$ cat src/rtl/motor_pkg.sv
// Shared types and instruction field layout for the wheel motor step driver.
package motor_pkg;

    typedef enum logic [1:0] {
        DIR_FWD   = 2'b00,
        DIR_REV   = 2'b01,
        DIR_LEFT  = 2'b10,
        DIR_RIGHT = 2'b11
    } dir_e;

    typedef enum logic [1:0] {
        IDLE  = 2'd0,
        RUN   = 2'd1,
        BRAKE = 2'd2
    } state_e;

    localparam int unsigned INSTR_W = 4;
    localparam int unsigned DIR_LSB = 0;
    localparam int unsigned DIR_MSB = 1;
    localparam int unsigned TRQ_LSB = 2;
    localparam int unsigned TRQ_MSB = 3;

    // Wheel direction bits {left_fwd, right_fwd}; spins turn the wheels against each other.
    function automatic logic [1:0] wheel_fwd(input dir_e dir);
        logic [1:0] fwd;
        case (dir)
            DIR_FWD:   fwd = 2'b11;
            DIR_REV:   fwd = 2'b00;
            DIR_LEFT:  fwd = 2'b01;
            DIR_RIGHT: fwd = 2'b10;
            default:   fwd = 2'b11;
        endcase
        return fwd;
    endfunction

endpackage

$ cat src/rtl/motor_step_driver_pwm_gen.sv
// Free-running PWM generator; the counter is held at zero whenever en is low.
module pwm_gen #(
    parameter int unsigned PWM_PERIOD = 1000,
    parameter int unsigned CNT_W      = $clog2(PWM_PERIOD + 1)
) (
    input  logic             clk,
    input  logic             rst,
    input  logic             en,
    input  logic [CNT_W-1:0] duty,
    output logic             pwm
);

    localparam logic [CNT_W-1:0] CNT_LAST = CNT_W'(PWM_PERIOD - 1);

    logic [CNT_W-1:0] cnt_q;
    logic             pwm_q;

    // en/duty describe the coming cycle, so the registered output lines up with the count.
    always_ff @(posedge clk) begin
        if (rst || !en) begin
            cnt_q <= '0;
            pwm_q <= 1'b0;
        end else begin
            pwm_q <= (cnt_q < duty);
            cnt_q <= (cnt_q == CNT_LAST) ? '0 : cnt_q + CNT_W'(1);
        end
    end

    assign pwm = pwm_q;

endmodule

$ cat src/rtl/motor_step_driver.sv
// Executes one queued motion instruction: timed RUN with PWM drive, BRAKE dead time, then done.
module motor_step_driver
    import motor_pkg::*;
#(
    parameter int unsigned PWM_PERIOD   = 1000,
    parameter int unsigned STEP_CYCLES  = 50000000,
    parameter int unsigned BRAKE_CYCLES = 5000000
) (
    input  logic               clk,
    input  logic               rst,
    input  logic               instr_valid,
    input  logic [INSTR_W-1:0] instr,
    input  logic               abort,
    output logic               instr_ready,
    output logic               busy,
    output logic               done,
    output logic               left_pwm,
    output logic               right_pwm,
    output logic               left_fwd,
    output logic               right_fwd,
    output logic [1:0]         active_dir
);

    localparam int unsigned DWELL_MAX = (STEP_CYCLES > BRAKE_CYCLES) ? STEP_CYCLES : BRAKE_CYCLES;
    localparam int unsigned DWELL_W   = $clog2(DWELL_MAX + 1);
    localparam int unsigned DUTY_W    = $clog2(PWM_PERIOD + 1);
    localparam int unsigned QUARTER   = PWM_PERIOD / 4;

    localparam logic [DWELL_W-1:0] STEP_LAST  = DWELL_W'(STEP_CYCLES - 1);
    localparam logic [DWELL_W-1:0] BRAKE_LAST = DWELL_W'(BRAKE_CYCLES - 1);

    state_e              state_q;
    dir_e                dir_q;
    logic [DWELL_W-1:0]  dwell_q;
    logic [DUTY_W-1:0]   duty_q;
    logic [DUTY_W-1:0]   duty_d;
    logic                ready_q;
    logic                busy_q;
    logic                done_q;
    logic                lfwd_q;
    logic                rfwd_q;

    dir_e                dir_in;
    logic [1:0]          trq_in;
    logic                accept;
    logic                run_en;

    assign dir_in = dir_e'(instr[DIR_MSB:DIR_LSB]);
    assign trq_in = instr[TRQ_MSB:TRQ_LSB];
    assign accept = ready_q & instr_valid;

    // PWM enable and duty for the coming cycle: high while the next cycle is a RUN cycle.
    always_comb begin
        duty_d = duty_q;
        run_en = 1'b0;
        if (accept) begin
            duty_d = DUTY_W'((32'(trq_in) + 32'd1) * QUARTER);
            run_en = 1'b1;
        end else if (state_q == RUN) begin
            run_en = !abort && (dwell_q != STEP_LAST);
        end
    end

    always_ff @(posedge clk) begin
        if (rst) begin
            state_q <= IDLE;
            dir_q   <= DIR_FWD;
            dwell_q <= '0;
            duty_q  <= '0;
            ready_q <= 1'b1;
            busy_q  <= 1'b0;
            done_q  <= 1'b0;
            lfwd_q  <= 1'b1;
            rfwd_q  <= 1'b1;
        end else begin
            done_q <= 1'b0;
            duty_q <= duty_d;
            case (state_q)
                IDLE: begin
                    if (accept) begin
                        state_q          <= RUN;
                        dir_q            <= dir_in;
                        dwell_q          <= '0;
                        ready_q          <= 1'b0;
                        busy_q           <= 1'b1;
                        {lfwd_q, rfwd_q} <= wheel_fwd(dir_in);
                    end
                end
                RUN: begin
                    // An abort on the final RUN cycle lands in the same place as expiry.
                    if (abort || (dwell_q == STEP_LAST)) begin
                        state_q <= BRAKE;
                        dwell_q <= '0;
                    end else begin
                        dwell_q <= dwell_q + DWELL_W'(1);
                    end
                end
                BRAKE: begin
                    if (dwell_q == BRAKE_LAST) begin
                        state_q <= IDLE;
                        dir_q   <= DIR_FWD;
                        dwell_q <= '0;
                        ready_q <= 1'b1;
                        busy_q  <= 1'b0;
                        done_q  <= 1'b1;
                        lfwd_q  <= 1'b1;
                        rfwd_q  <= 1'b1;
                    end else begin
                        dwell_q <= dwell_q + DWELL_W'(1);
                    end
                end
                default: begin
                    state_q <= IDLE;
                    ready_q <= 1'b1;
                    busy_q  <= 1'b0;
                end
            endcase
        end
    end

    // Both wheels share one duty; two generators keep the per-wheel outputs independent.
    pwm_gen #(
        .PWM_PERIOD (PWM_PERIOD),
        .CNT_W      (DUTY_W)
    ) u_pwm_left (
        .clk  (clk),
        .rst  (rst),
        .en   (run_en),
        .duty (duty_d),
        .pwm  (left_pwm)
    );

    pwm_gen #(
        .PWM_PERIOD (PWM_PERIOD),
        .CNT_W      (DUTY_W)
    ) u_pwm_right (
        .clk  (clk),
        .rst  (rst),
        .en   (run_en),
        .duty (duty_d),
        .pwm  (right_pwm)
    );

    assign instr_ready = ready_q;
    assign busy        = busy_q;
    assign done        = done_q;
    assign left_fwd    = lfwd_q;
    assign right_fwd   = rfwd_q;
    assign active_dir  = dir_q;

endmodule

$ cat config.mk
export PLATFORM = ihp-sg13g2
export DESIGN_NAME = motor_step_driver
export DESIGN_NICKNAME = d
export VERILOG_FILES = /design/src/rtl/motor_pkg.sv /design/src/rtl/motor_step_driver_pwm_gen.sv /design/src/rtl/motor_step_driver.sv
export SDC_FILE = /design/constraint.sdc
export NUM_CORES = 1
export LEC_CHECK = 0
export BUFFER_PORTS_ARGS = -buffer_cell sg13g2_buf_2
export CAP_MARGIN = 20
export CORE_MARGIN = 20
export CORE_UTILIZATION = 45
export DETAILED_ROUTE_END_ITERATION = 16
export REMOVE_ABC_BUFFERS = 1
export SLEW_MARGIN = 40
export SYNTH_ARGS = -nofsm -noshare
export SYNTH_HDL_FRONTEND = slang
export SYNTH_SLANG_ARGS = --single-unit
export TNS_END_PERCENT = 20
$ cat constraint.sdc
create_clock -name clk -period 1.72 [get_ports clk]
set_input_delay 0.516 -clock clk [delete_from_list [all_inputs] [get_ports clk]]
set_output_delay 0.516 -clock clk [all_outputs]
set_load 0.02 [all_outputs]
==> flow_summary.toml, run 1 <==
[status]
outcome = "finished, violations left"
violations = "max-fanout violations"

[cts]
post-cts-setup-buffer-count = 0
clock_path_buffers = 2
clock-sinks = 67
tritoncts = "built"
insertion_delay_ns = 0.34
cts_resized = 0
numCtsBuffers = 17
clk_pin_slew_ns = 0.03
h-tree-depth = 4
clockRootBuffer = "buf_4"
holdBufCountCts = 0

[power]
p_comb_share_pct = 7.4
ir_drop_uv = 7130
leakagePower_nw = 474
clkPwrFrac_pct = 32.6
netSwitchingPower_uw = 656
seqPwrFrac_pct = 60.0
powerDensity_nw_per_um2 = 460
p_int_mw = 2.99
swShare_pct = 18.0

[synth]
ys.warnings.count = 1
syn-cell-area_sq_um = 6930
synth_area_per_cell_sq_um = 16.1
ys_seq_area_share_pct = 47.4
synth_cells = 431
synth-seq-cells = 67
synth_top_flop_cell = "dfrbpq_1"
ys_types = 35

[floorplanning]
die-area_sq_um = 26900
core-area_sq_um = 15000
initial_core_util_pct = 46.3
ios = 17
die_h_um = 164
nWellTaps = 0
die_w_um = 164
row_count = 32

[cells_and_area]
nNetsFinal = 536
area_growth_pct = 14.2
finish.utilization_pct = 52.8
antenna_cells_inserted = 0
drive_gt1_share_pct = 10.8

[worst_setup_path]
cp_num_cells = 7
path_delay_family = "simple AND/OR/NAND/NOR gates"
cp.arrival_ns = 1.77
crit_path_end_kind = "flop"
critical-path-slowest-cell = "or3_1"
setup.worst_path.class = "reg2reg"
r2r_setup_slack_ns = 0.16
rr_endpoint = "dwell_q[6]"
cp_slowest_stage_delay_ns = 0.28
cp-start-kind = "flop"
reg2reg_from = "dwell_q[3]"
worst-r2r-cell-count = 7
path_cells = "nand4_1 -> nor3_2 -> nand4_1 -> mux2_1 -> nor2_2 -> or3_1 -> nor2_2"
cp_data_required_time_ns = 1.93
critPathBufInv = 0
path_max_fanout = 8

[global_route]
grt_max_degree = 17
antenna_found_initial = 0
grt_pass1_wl_mm = 18.5
grt.overflow.total = 0
grt_pass1_vias = 3085
grt.total_usage_pct = 5.99

[run]
drv_cap = 0

[drt]
drt_iter0_markers = 145
route.detailed.drc = 0
metal3_length_mm = 5.09
routed_wl_mm = 11.1
wl_metal4_um = 296
avgRoutedWirePerCell_um = 20.6
viasPerCell = 5.61
ant_nets = 0
wl_metal2_mm = 5.72
dr.pass1.iters = 5
highest_layer = "Metal4"
vias = 3024

[timing]
finalSetupTns_ns = 0
fin_crit_ns = 1.56
max_freq_ghz = 0.640
maxSlewViolCount = 0
finalCritPeriodShare_pct = 90.9
worst_pin_slew_ns = 0.290
drv_fanout = 1
max_slew_margin_pct = 88.4
hold_viol_final = 0
rsz0062_at_grt = "no"
finalSetupViolations = 0
skew_ns = 0.00810

[worst_hold_path]
whs_path_depth = 1
hp-start = "u_pwm_right.cnt_q[0]"
hp-class = "reg2reg"
holdPathEnd = "u_pwm_right.cnt_q[0]"

[placement]
gp_congestion = 0.478
numPortBuffers = 16
hpwl_mm = 8.52
cell families after synthesis:
group	after synthesis	synth area share (%)
AO/OA/AOI/OAI	50	7.67
XOR/XNOR	45	9.43
buffers and inverters	48	6.15
flip-flops	67	47.4
multiplexers	5	1.31
other	1	0.105
AND/OR/NAND/NOR	215	28.0
cell type report:
type                    count  area [sq um]
clock buffers              17           392
repair buffers             42           372
inverters                  18          98.0
multi-input cells         315          3210
fillers                   853          7070
clock inverters            13          70.8
flip-flops and latches     67          3280
tie cells                  67           486
state kept, by name, summed over array words and instances (netlist names), 2 cells and up:
| signal | cells |
|---|---|
| state_q | 2 |
| active_dir | 2 |
| dwell_q | 26 |
| u_pwm_left.cnt_q | 10 |
| u_pwm_right.cnt_q | 10 |
| duty_q | 10 |
placed cells by master, fill, tap and decap left out, drive strengths merged:
cell	count
nand3b	4
o21ai	16
mux2	5
nand2b	10
nor2b	10
nand2	32
or3	1
and3	8
or4	1
nor2	80
nor3	11
xor2	18
a21o	5
tiehi	67
nand4	14
and4	4
nand3	14
or2	7
inv	31
nor4	7
dfrbpq	67
a221oi	8
and2	12
a21oi	15
a22oi	6
xnor2	27
buf	59
cell usage after synthesis (all sizes together) (10+ instances only):
cell type | count | area, sq um
inv | 18 | 98.0
o21ai | 16 | 145
nand2b | 10 | 90.7
dfrbpq | 67 | 3280
nor3 | 11 | 129
buf | 30 | 328
nand4 | 14 | 152
nand3 | 14 | 127
xor2 | 18 | 261
xnor2 | 27 | 392
and2 | 12 | 109
nand2 | 32 | 236
nor2b | 10 | 90.7
nor2 | 80 | 621
a21oi | 15 | 142
power groups by stage:
stage / clock (mW) / sequential, mW / combinational [mW]
2_1_floorplan: 0 / 2.21 / 0.157
3_3_place_gp: 0 / 2.21 / 0.261
3_5_place_dp: 0 / 2.21 / 0.266
4_1_cts: 1.22 / 2.19 / 0.267
5_1_grt: 1.28 / 2.19 / 0.300
6_report: 1.19 / 2.19 / 0.268
how the worst max path moves through the flow:
stage	startpoint	end	slack (ns)
3_3_place_gp	instr_valid	u_pwm_left.pwm	0.05
4_1_cts	dwell_q[3]	dwell_q[6]	0.14
3_5_place_dp	instr_valid	u_pwm_left.pwm	0.04
6_report	dwell_q[3]	dwell_q[6]	0.16
2_1_floorplan	instr_valid	dwell_q[23]	0.11
5_1_grt	dwell_q[3]	dwell_q[6]	0.03
through the flow:
stage | power, mW | cell area, sq um | setup slack (ns) | std cells | hold WS [ns]
floorplan | 2.37 | 7080 | 0.106 | 467 | 0.265
global placement | 2.47 | 7450 | 0.0544 | 509 | 0.284
detailed placement | 2.47 | 7450 | 0.0372 | 509 | 0.291
CTS | 3.67 | 7910 | 0.140 | 539 | 0.301
global route | 3.77 | 7910 | 0.0345 | 539 | 0.314
finish | 3.64 | 7910 | 0.157 | 539 | 0.294
routing by layer:
layer / global-route usage, % / vias to the layer above
Metal4: 0.205 / 0
Metal1: - / 1636
Metal5: 0 / -
Metal3: 9.62 / 65
Metal2: 14.7 / 1323
(Power assumes the default switching activity.)
==> inputs of run 2 (changes only) <==
--- a/config.mk
+++ b/config.mk
@@ -8,7 +8,7 @@
 export BUFFER_PORTS_ARGS = -buffer_cell sg13g2_buf_2
 export CAP_MARGIN = 20
 export CORE_MARGIN = 20
-export CORE_UTILIZATION = 45
+export CORE_UTILIZATION = 40
 export DETAILED_ROUTE_END_ITERATION = 16
 export REMOVE_ABC_BUFFERS = 1
 export SLEW_MARGIN = 40
==> constraint.sdc (replaced) <==
create_clock -name clk -period 1.72 [get_ports clk]
set_input_delay 0.516 -clock clk [delete_from_list [all_inputs] [get_ports clk]]
set_output_delay 0.516 -clock clk [all_outputs]
set_load 0.005 [all_outputs]
==> run 2 against run 1 <==
Effect of this change:
- die area grew 9.4%
- critical endpoint is now dwell_q[22]
- final cell count shrank 0.37%
- the run still ends with max-fanout violations unresolved
- clock power is essentially flat
- worst setup slack is essentially flat
- sequential power is essentially flat
==> flow_summary.toml, run 2 (same netlist as run 1, synthesis figures left out) <==
[placement]
hpwl_mm = 8.46
dp_slack_ns = 0.0218
numPortBuffers = 16
gp_congestion = 0.505

[global_route]
grt.overflow.total = 0
antenna_found_initial = 0
gr-usage-metal3_pct = 8.94
grtUsagemetal4_pct = 0
grt-busiest-layer = "Metal2"
grt_pass1_vias = 3109
grt.total_usage_pct = 5.64
grt_max_degree = 17
grt_use_metal2_pct = 14.2
grt_pass1_wl_mm = 19.0

[floorplanning]
ios = 17
initial_core_util_pct = 41.1
die_h_um = 172
core-area_sq_um = 16800
die-area_sq_um = 29500
row_count = 34
die_w_um = 172
nWellTaps = 0

[cts]
numCtsBuffers = 17
clock-sinks = 67
clockRootBuffer = "buf_4"
insertion_delay_ns = 0.33
post-cts-setup-buffer-count = 0
h-tree-depth = 4
cts_resized = 0
clk_pin_slew_ns = 0.03
clock_path_buffers = 2
holdBufCountCts = 0
tritoncts = "built"

[drt]
viasPerCell = 5.65
metal3_length_mm = 5.00
avgRoutedWirePerCell_um = 21.0
wl_metal4_um = 408
dr.pass1.iters = 4
vias = 3033
route.detailed.drc = 0
routed_wl_mm = 11.3
wl_metal2_mm = 5.84
drt_iter0_markers = 202
ant_nets = 0

[power]
swShare_pct = 18.1
clkPwrFrac_pct = 33.0
seqPwrFrac_pct = 60.0
powerDensity_nw_per_um2 = 462
leakagePower_nw = 586
p_comb_share_pct = 6.9
p_total_mw = 3.64
p_int_mw = 2.98
netSwitchingPower_uw = 660
ir_drop_uv = 5010

[run]
drv_cap = 0

[status]
outcome = "finished, violations left"
violations = "max-fanout violations"

[timing]
fin_crit_ns = 1.56
worst_pin_slew_ns = 0.278
max_freq_ghz = 0.640
max_slew_margin_pct = 88.9
finalCritPeriodShare_pct = 90.9
finalSetupViolations = 0
setup_ws_ns = 0.156
maxSlewViolCount = 0
finalSetupTns_ns = 0
hold_viol_final = 0
rsz0062_at_grt = "no"
drv_fanout = 1
skew_ns = 0.00493

[worst_setup_path]
cp-start-kind = "flop"
crit_path_end_kind = "flop"
cp_data_required_time_ns = 1.93
cp.arrival_ns = 1.77
setup.worst_path.class = "reg2reg"
path_max_fanout = 8

[cells_and_area]
largest_reg_flops = 26
largest_register = "dwell_q"
antenna_cells_inserted = 0
nNetsFinal = 534
drive_gt1_share_pct = 10.6
area_growth_pct = 13.9
final_common_cell = "nor2_1"
final_cell_mix = "69 x nor2_1, 67 x dfrbpq_1, 67 x tiehi"

[worst_hold_path]
hp-class = "reg2reg"
[run 2: cell count changes in the layout (fill, tap and decap cells not counted), sizes merged]
cell  change
buf       -2
[run 2: worst paths after layout]
kind               from          end  slack, ns  depth (start not counted)
max          dwell_q[3]  dwell_q[22]       0.16                          7
min          dwell_q[5]   dwell_q[5]       0.29                          2
max reg2reg  dwell_q[3]  dwell_q[22]       0.16                          7
min reg2reg  dwell_q[5]   dwell_q[5]       0.29                          2
[run 2: final cells by class]
cell class / count / area, sq um
Timing Repair Buffer: 40 / 347
Clock buffer: 17 / 392
Clock inverter: 13 / 70.8
Tie cell: 67 / 486
Fill cell: 1021 / 8950
Sequential cell: 67 / 3280
Inverter: 18 / 98.0
Multi-Input combinational cell: 315 / 3210
[run 2: critical path, stage by stage, from the launching register on]
cell	delay, ns
dfrbpq_1	0.22
nand4_1	0.23
nor3_2	0.16
nand4_1	0.21
mux2_1	0.19
nor2_2	0.08
or3_1	0.27
nor2_2	0.08
[run 2: metrics by stage]
| stage | cells | util [%] | cell area (sq um) | hold WS (ns) |
|---|---|---|---|---|
| 2_1_floorplan | 467 | - | 7080 | 0.265 |
| 3_3_place_gp | 507 | 44.1 | 7430 | 0.291 |
| 3_5_place_dp | 507 | 44.1 | 7430 | 0.285 |
| 4_1_cts | 537 | 46.8 | 7890 | 0.297 |
| 5_1_grt | 537 | 46.8 | 7890 | 0.318 |
| 6_report | 537 | 46.8 | 7890 | 0.292 |
[run 2: power by group through the flow]
stage          registers, mW  logic [mW]  clock network [mW]
3_5_place_dp            2.21       0.250                   0
2_1_floorplan           2.20       0.157                   0
3_3_place_gp            2.21       0.248                   0
5_1_grt                 2.19       0.286                1.31
4_1_cts                 2.19       0.252                1.23
6_report                2.19       0.253                1.20
[run 2: routing by layer]
layer	part of all wire, %	vias to the layer above
Metal5	0	-
Metal4	3.6	0
Metal3	44	88
Metal2	52	1315
Metal1	-	1630
==> inputs of run 3 (changes only) <==
--- a/config.mk
+++ b/config.mk
@@ -14,5 +14,6 @@
 export SLEW_MARGIN = 40
 export SYNTH_ARGS = -nofsm -noshare
 export SYNTH_HDL_FRONTEND = slang
+export SYNTH_HIERARCHICAL = 1
 export SYNTH_SLANG_ARGS = --single-unit
 export TNS_END_PERCENT = 20
==> run 3 against run 2 <==
Effect of this change:
- the run still ends with max-fanout violations unresolved
- total power decreased by 0.73%
- combinational power about the same
- sequential cell count unchanged
- via count decreased by 1.9%
- register-to-register slack improved by 0.05 ns
- critical path type unchanged
- largest power group unchanged
- highest routed layer unchanged
==> flow_summary.toml, run 3 <==
[power]
ir_drop_uv = 7580
netSwitchingPower_uw = 625
seqPwrFrac_pct = 60.5
leakagePower_nw = 544
powerDensity_nw_per_um2 = 464
swShare_pct = 17.3
clkPwrFrac_pct = 32.4
p_int_mw = 2.99
p_comb_share_pct = 7.1

[drt]
route.detailed.drc = 0
dr.pass1.iters = 4
vias = 2975
routed_wl_mm = 10.6
drt_iter0_markers = 133
avgRoutedWirePerCell_um = 19.7
ant_nets = 0
viasPerCell = 5.54

[placement]
dp_slack_ns = -0.0475
gp_congestion = 0.480
numPortBuffers = 16
dp.cells = 507
hpwl_mm = 8.04
placed_area_sq_um = 7330

[cells_and_area]
final_cell_mix = "67 x dfrbpq_1, 67 x tiehi, 50 x nor2_1"
design_area_sq_um = 7790
largest_reg_flops = 26
antenna_cells_inserted = 0
drive_gt1_share_pct = 8.75
area_growth_pct = 17.1
fin_cells = 537
nNetsFinal = 534
largest_register = "dwell_q"
finish.utilization_pct = 48.6

[timing]
finalSetupViolations = 0
max_slew_margin_pct = 84.5
skew_ns = 0.00544
fin_hold_ws_ns = 0.309
fin_crit_ns = 1.51
setup_ws_ns = 0.206
drv_fanout = 1
worst_pin_slew_ns = 0.387
rsz0062_at_grt = "no"
hold_viol_final = 0
finalCritPeriodShare_pct = 88.0
max_freq_ghz = 0.661
maxSlewViolCount = 0

[worst_setup_path]
crit_path_end_kind = "flop"
path_cells = "nand4_1 -> buf_1 -> nor4_2 -> nand4_1 -> buf_1 -> buf_1 -> o21ai_1 -> a21oi_1"
path_max_fanout = 8
rr_endpoint = "dwell_q[20]"
r2r_setup_slack_ns = 0.21
path_delay_family = "simple AND/OR/NAND/NOR gates"
setup.worst_path.start = "dwell_q[13]"
worst-r2r-cell-count = 8
cp_slowest_stage_delay_ns = 0.23
cp.arrival_ns = 1.72
critPathBufInv = 3
cp-start-kind = "flop"
reg2reg_from = "dwell_q[13]"
critical-path-slowest-cell = "dfrbpq_1"
cp_data_required_time_ns = 1.93
setup.worst_path.class = "reg2reg"
crit_top_cell = "buf_1"

[cts]
h-tree-depth = 4
cts_resized = 0
tritoncts = "built"
holdBufCountCts = 0
post-cts-setup-buffer-count = 0
numCtsBuffers = 17
clock_path_buffers = 2
clock-sinks = 67
clockRootBuffer = "buf_4"
insertion_delay_ns = 0.33
clk_pin_slew_ns = 0.03

[synth]
ys_types = 36
synth.area.top_cells = "dfrbpq_1 49%, nor2_1 5.5%, xnor2_1 4.6%, a21oi_1 3.5%, o21ai_1 3.5%"
syn-cell-area_sq_um = 6660
synth_area_per_cell_sq_um = 16.1
yosysTopAreaCellShare_pct = 49.3
ys.warnings.count = 5
ys_top_cells_by_count = "67 x dfrbpq_1, 50 x nor2_1, 27 x inv_1"
synth_area_leader_cell = "dfrbpq_1"
synth_most_common_cell = "dfrbpq_1"
synth_top_flop_cell = "dfrbpq_1"
ys_seq_area_share_pct = 49.3
synth-seq-cells = 67
synth_cells = 413

[worst_hold_path]
hp-start = "active_dir[0]"
whs_path_depth = 2
hp-class = "reg2reg"
holdPathEnd = "active_dir[0]"

[floorplanning]
die-area_sq_um = 28600
die_w_um = 169
core-area_sq_um = 16000
row_count = 33
die_h_um = 169
ios = 17
nWellTaps = 0
initial_core_util_pct = 41.5

[global_route]
grt.total_usage_pct = 5.34
grt_pass1_wl_mm = 17.8
grt_max_degree = 17
grt.overflow.total = 0
antenna_found_initial = 0
grt_pass1_vias = 3080

[status]
violations = "max-fanout violations"
outcome = "finished, violations left"

[run]
drv_cap = 0
run 3: cell types whose count changed in the layout (fill, tap and decap cells not counted), sizes merged, moves of 4 or more:
cell    previous run  this run
and2              12         4
or3                1        12
a21oi             15        28
nand2b            10        17
inv               31        40
xor2              18        14
nor2b             10        20
nand2             32        25
xnor2             27        21
nor2              80        51
and3               8         3
a21o               5         9
o21ai             16        26
run 3: per-stage QoR:
step	total power [mW]	TNS, ns
after floorplan	2.37	-1.27
after global placement	2.46	0
after detailed placement	2.46	-0.0884
after CTS	3.65	0
after global routing	3.76	0
final	3.62	0
run 3: per-layer routing:
metal / track usage [%] / part of all wire, % / up-vias / wire (um)
Metal1: - / - / 1632 / -
Metal2: 13.0 / 52 / 1299 / 5460
Metal3: 8.84 / 46 / 44 / 4830
Metal4: 0 / 2.5 / 0 / 267
Metal5: 0 / 0 / - / 0
run 3: worst max path at each step:
stage | slack, ns | cells past startpoint | endpoint
floorplan | -0.18 | 5 | dwell_q[16]
global placement | 0.04 | 10 | u_pwm_left/pwm
detailed placement | -0.05 | 10 | u_pwm_right/pwm
CTS | 0.23 | 7 | u_pwm_right/cnt_q[5]
global route | 0.07 | 7 | u_pwm_left/cnt_q[5]
finish | 0.21 | 8 | dwell_q[20]
run 3: area by class of cell:
cell class	count	area, sq um
inverters	27	147
multi-input cells	305	3080
clock inverters	13	70.8
flip-flops and latches	67	3280
repair buffers	41	334
tie cells	67	486
fillers	956	8250
clock buffers	17	392
run 3: power groups by stage:
stage / registers (mW) / clock network (mW) / logic (mW)
floorplan: 2.21 / 0 / 0.168
global placement: 2.21 / 0 / 0.250
detailed placement: 2.21 / 0 / 0.255
CTS: 2.19 / 1.21 / 0.256
global route: 2.19 / 1.28 / 0.290
finish: 2.19 / 1.17 / 0.256
run 3: logic make-up after synthesis:
family                    share of synthesized area (%)
AOI/OAI and AO/OA                                  11.6
buffers and inverters                              4.06
xor gates and xnor gates                           7.63
and+or+nand+nor                                    26.5
muxes                                             0.545
other                                             0.327
DFF                                                49.3
run 3: tightest hold or removal path, delay by kind of cell (launching register included):
family	cells	cell delay (ns)
AOI/OAI and AO/OA	1	0.06
buffers and inverters	1	0.03
DFF	1	0.18
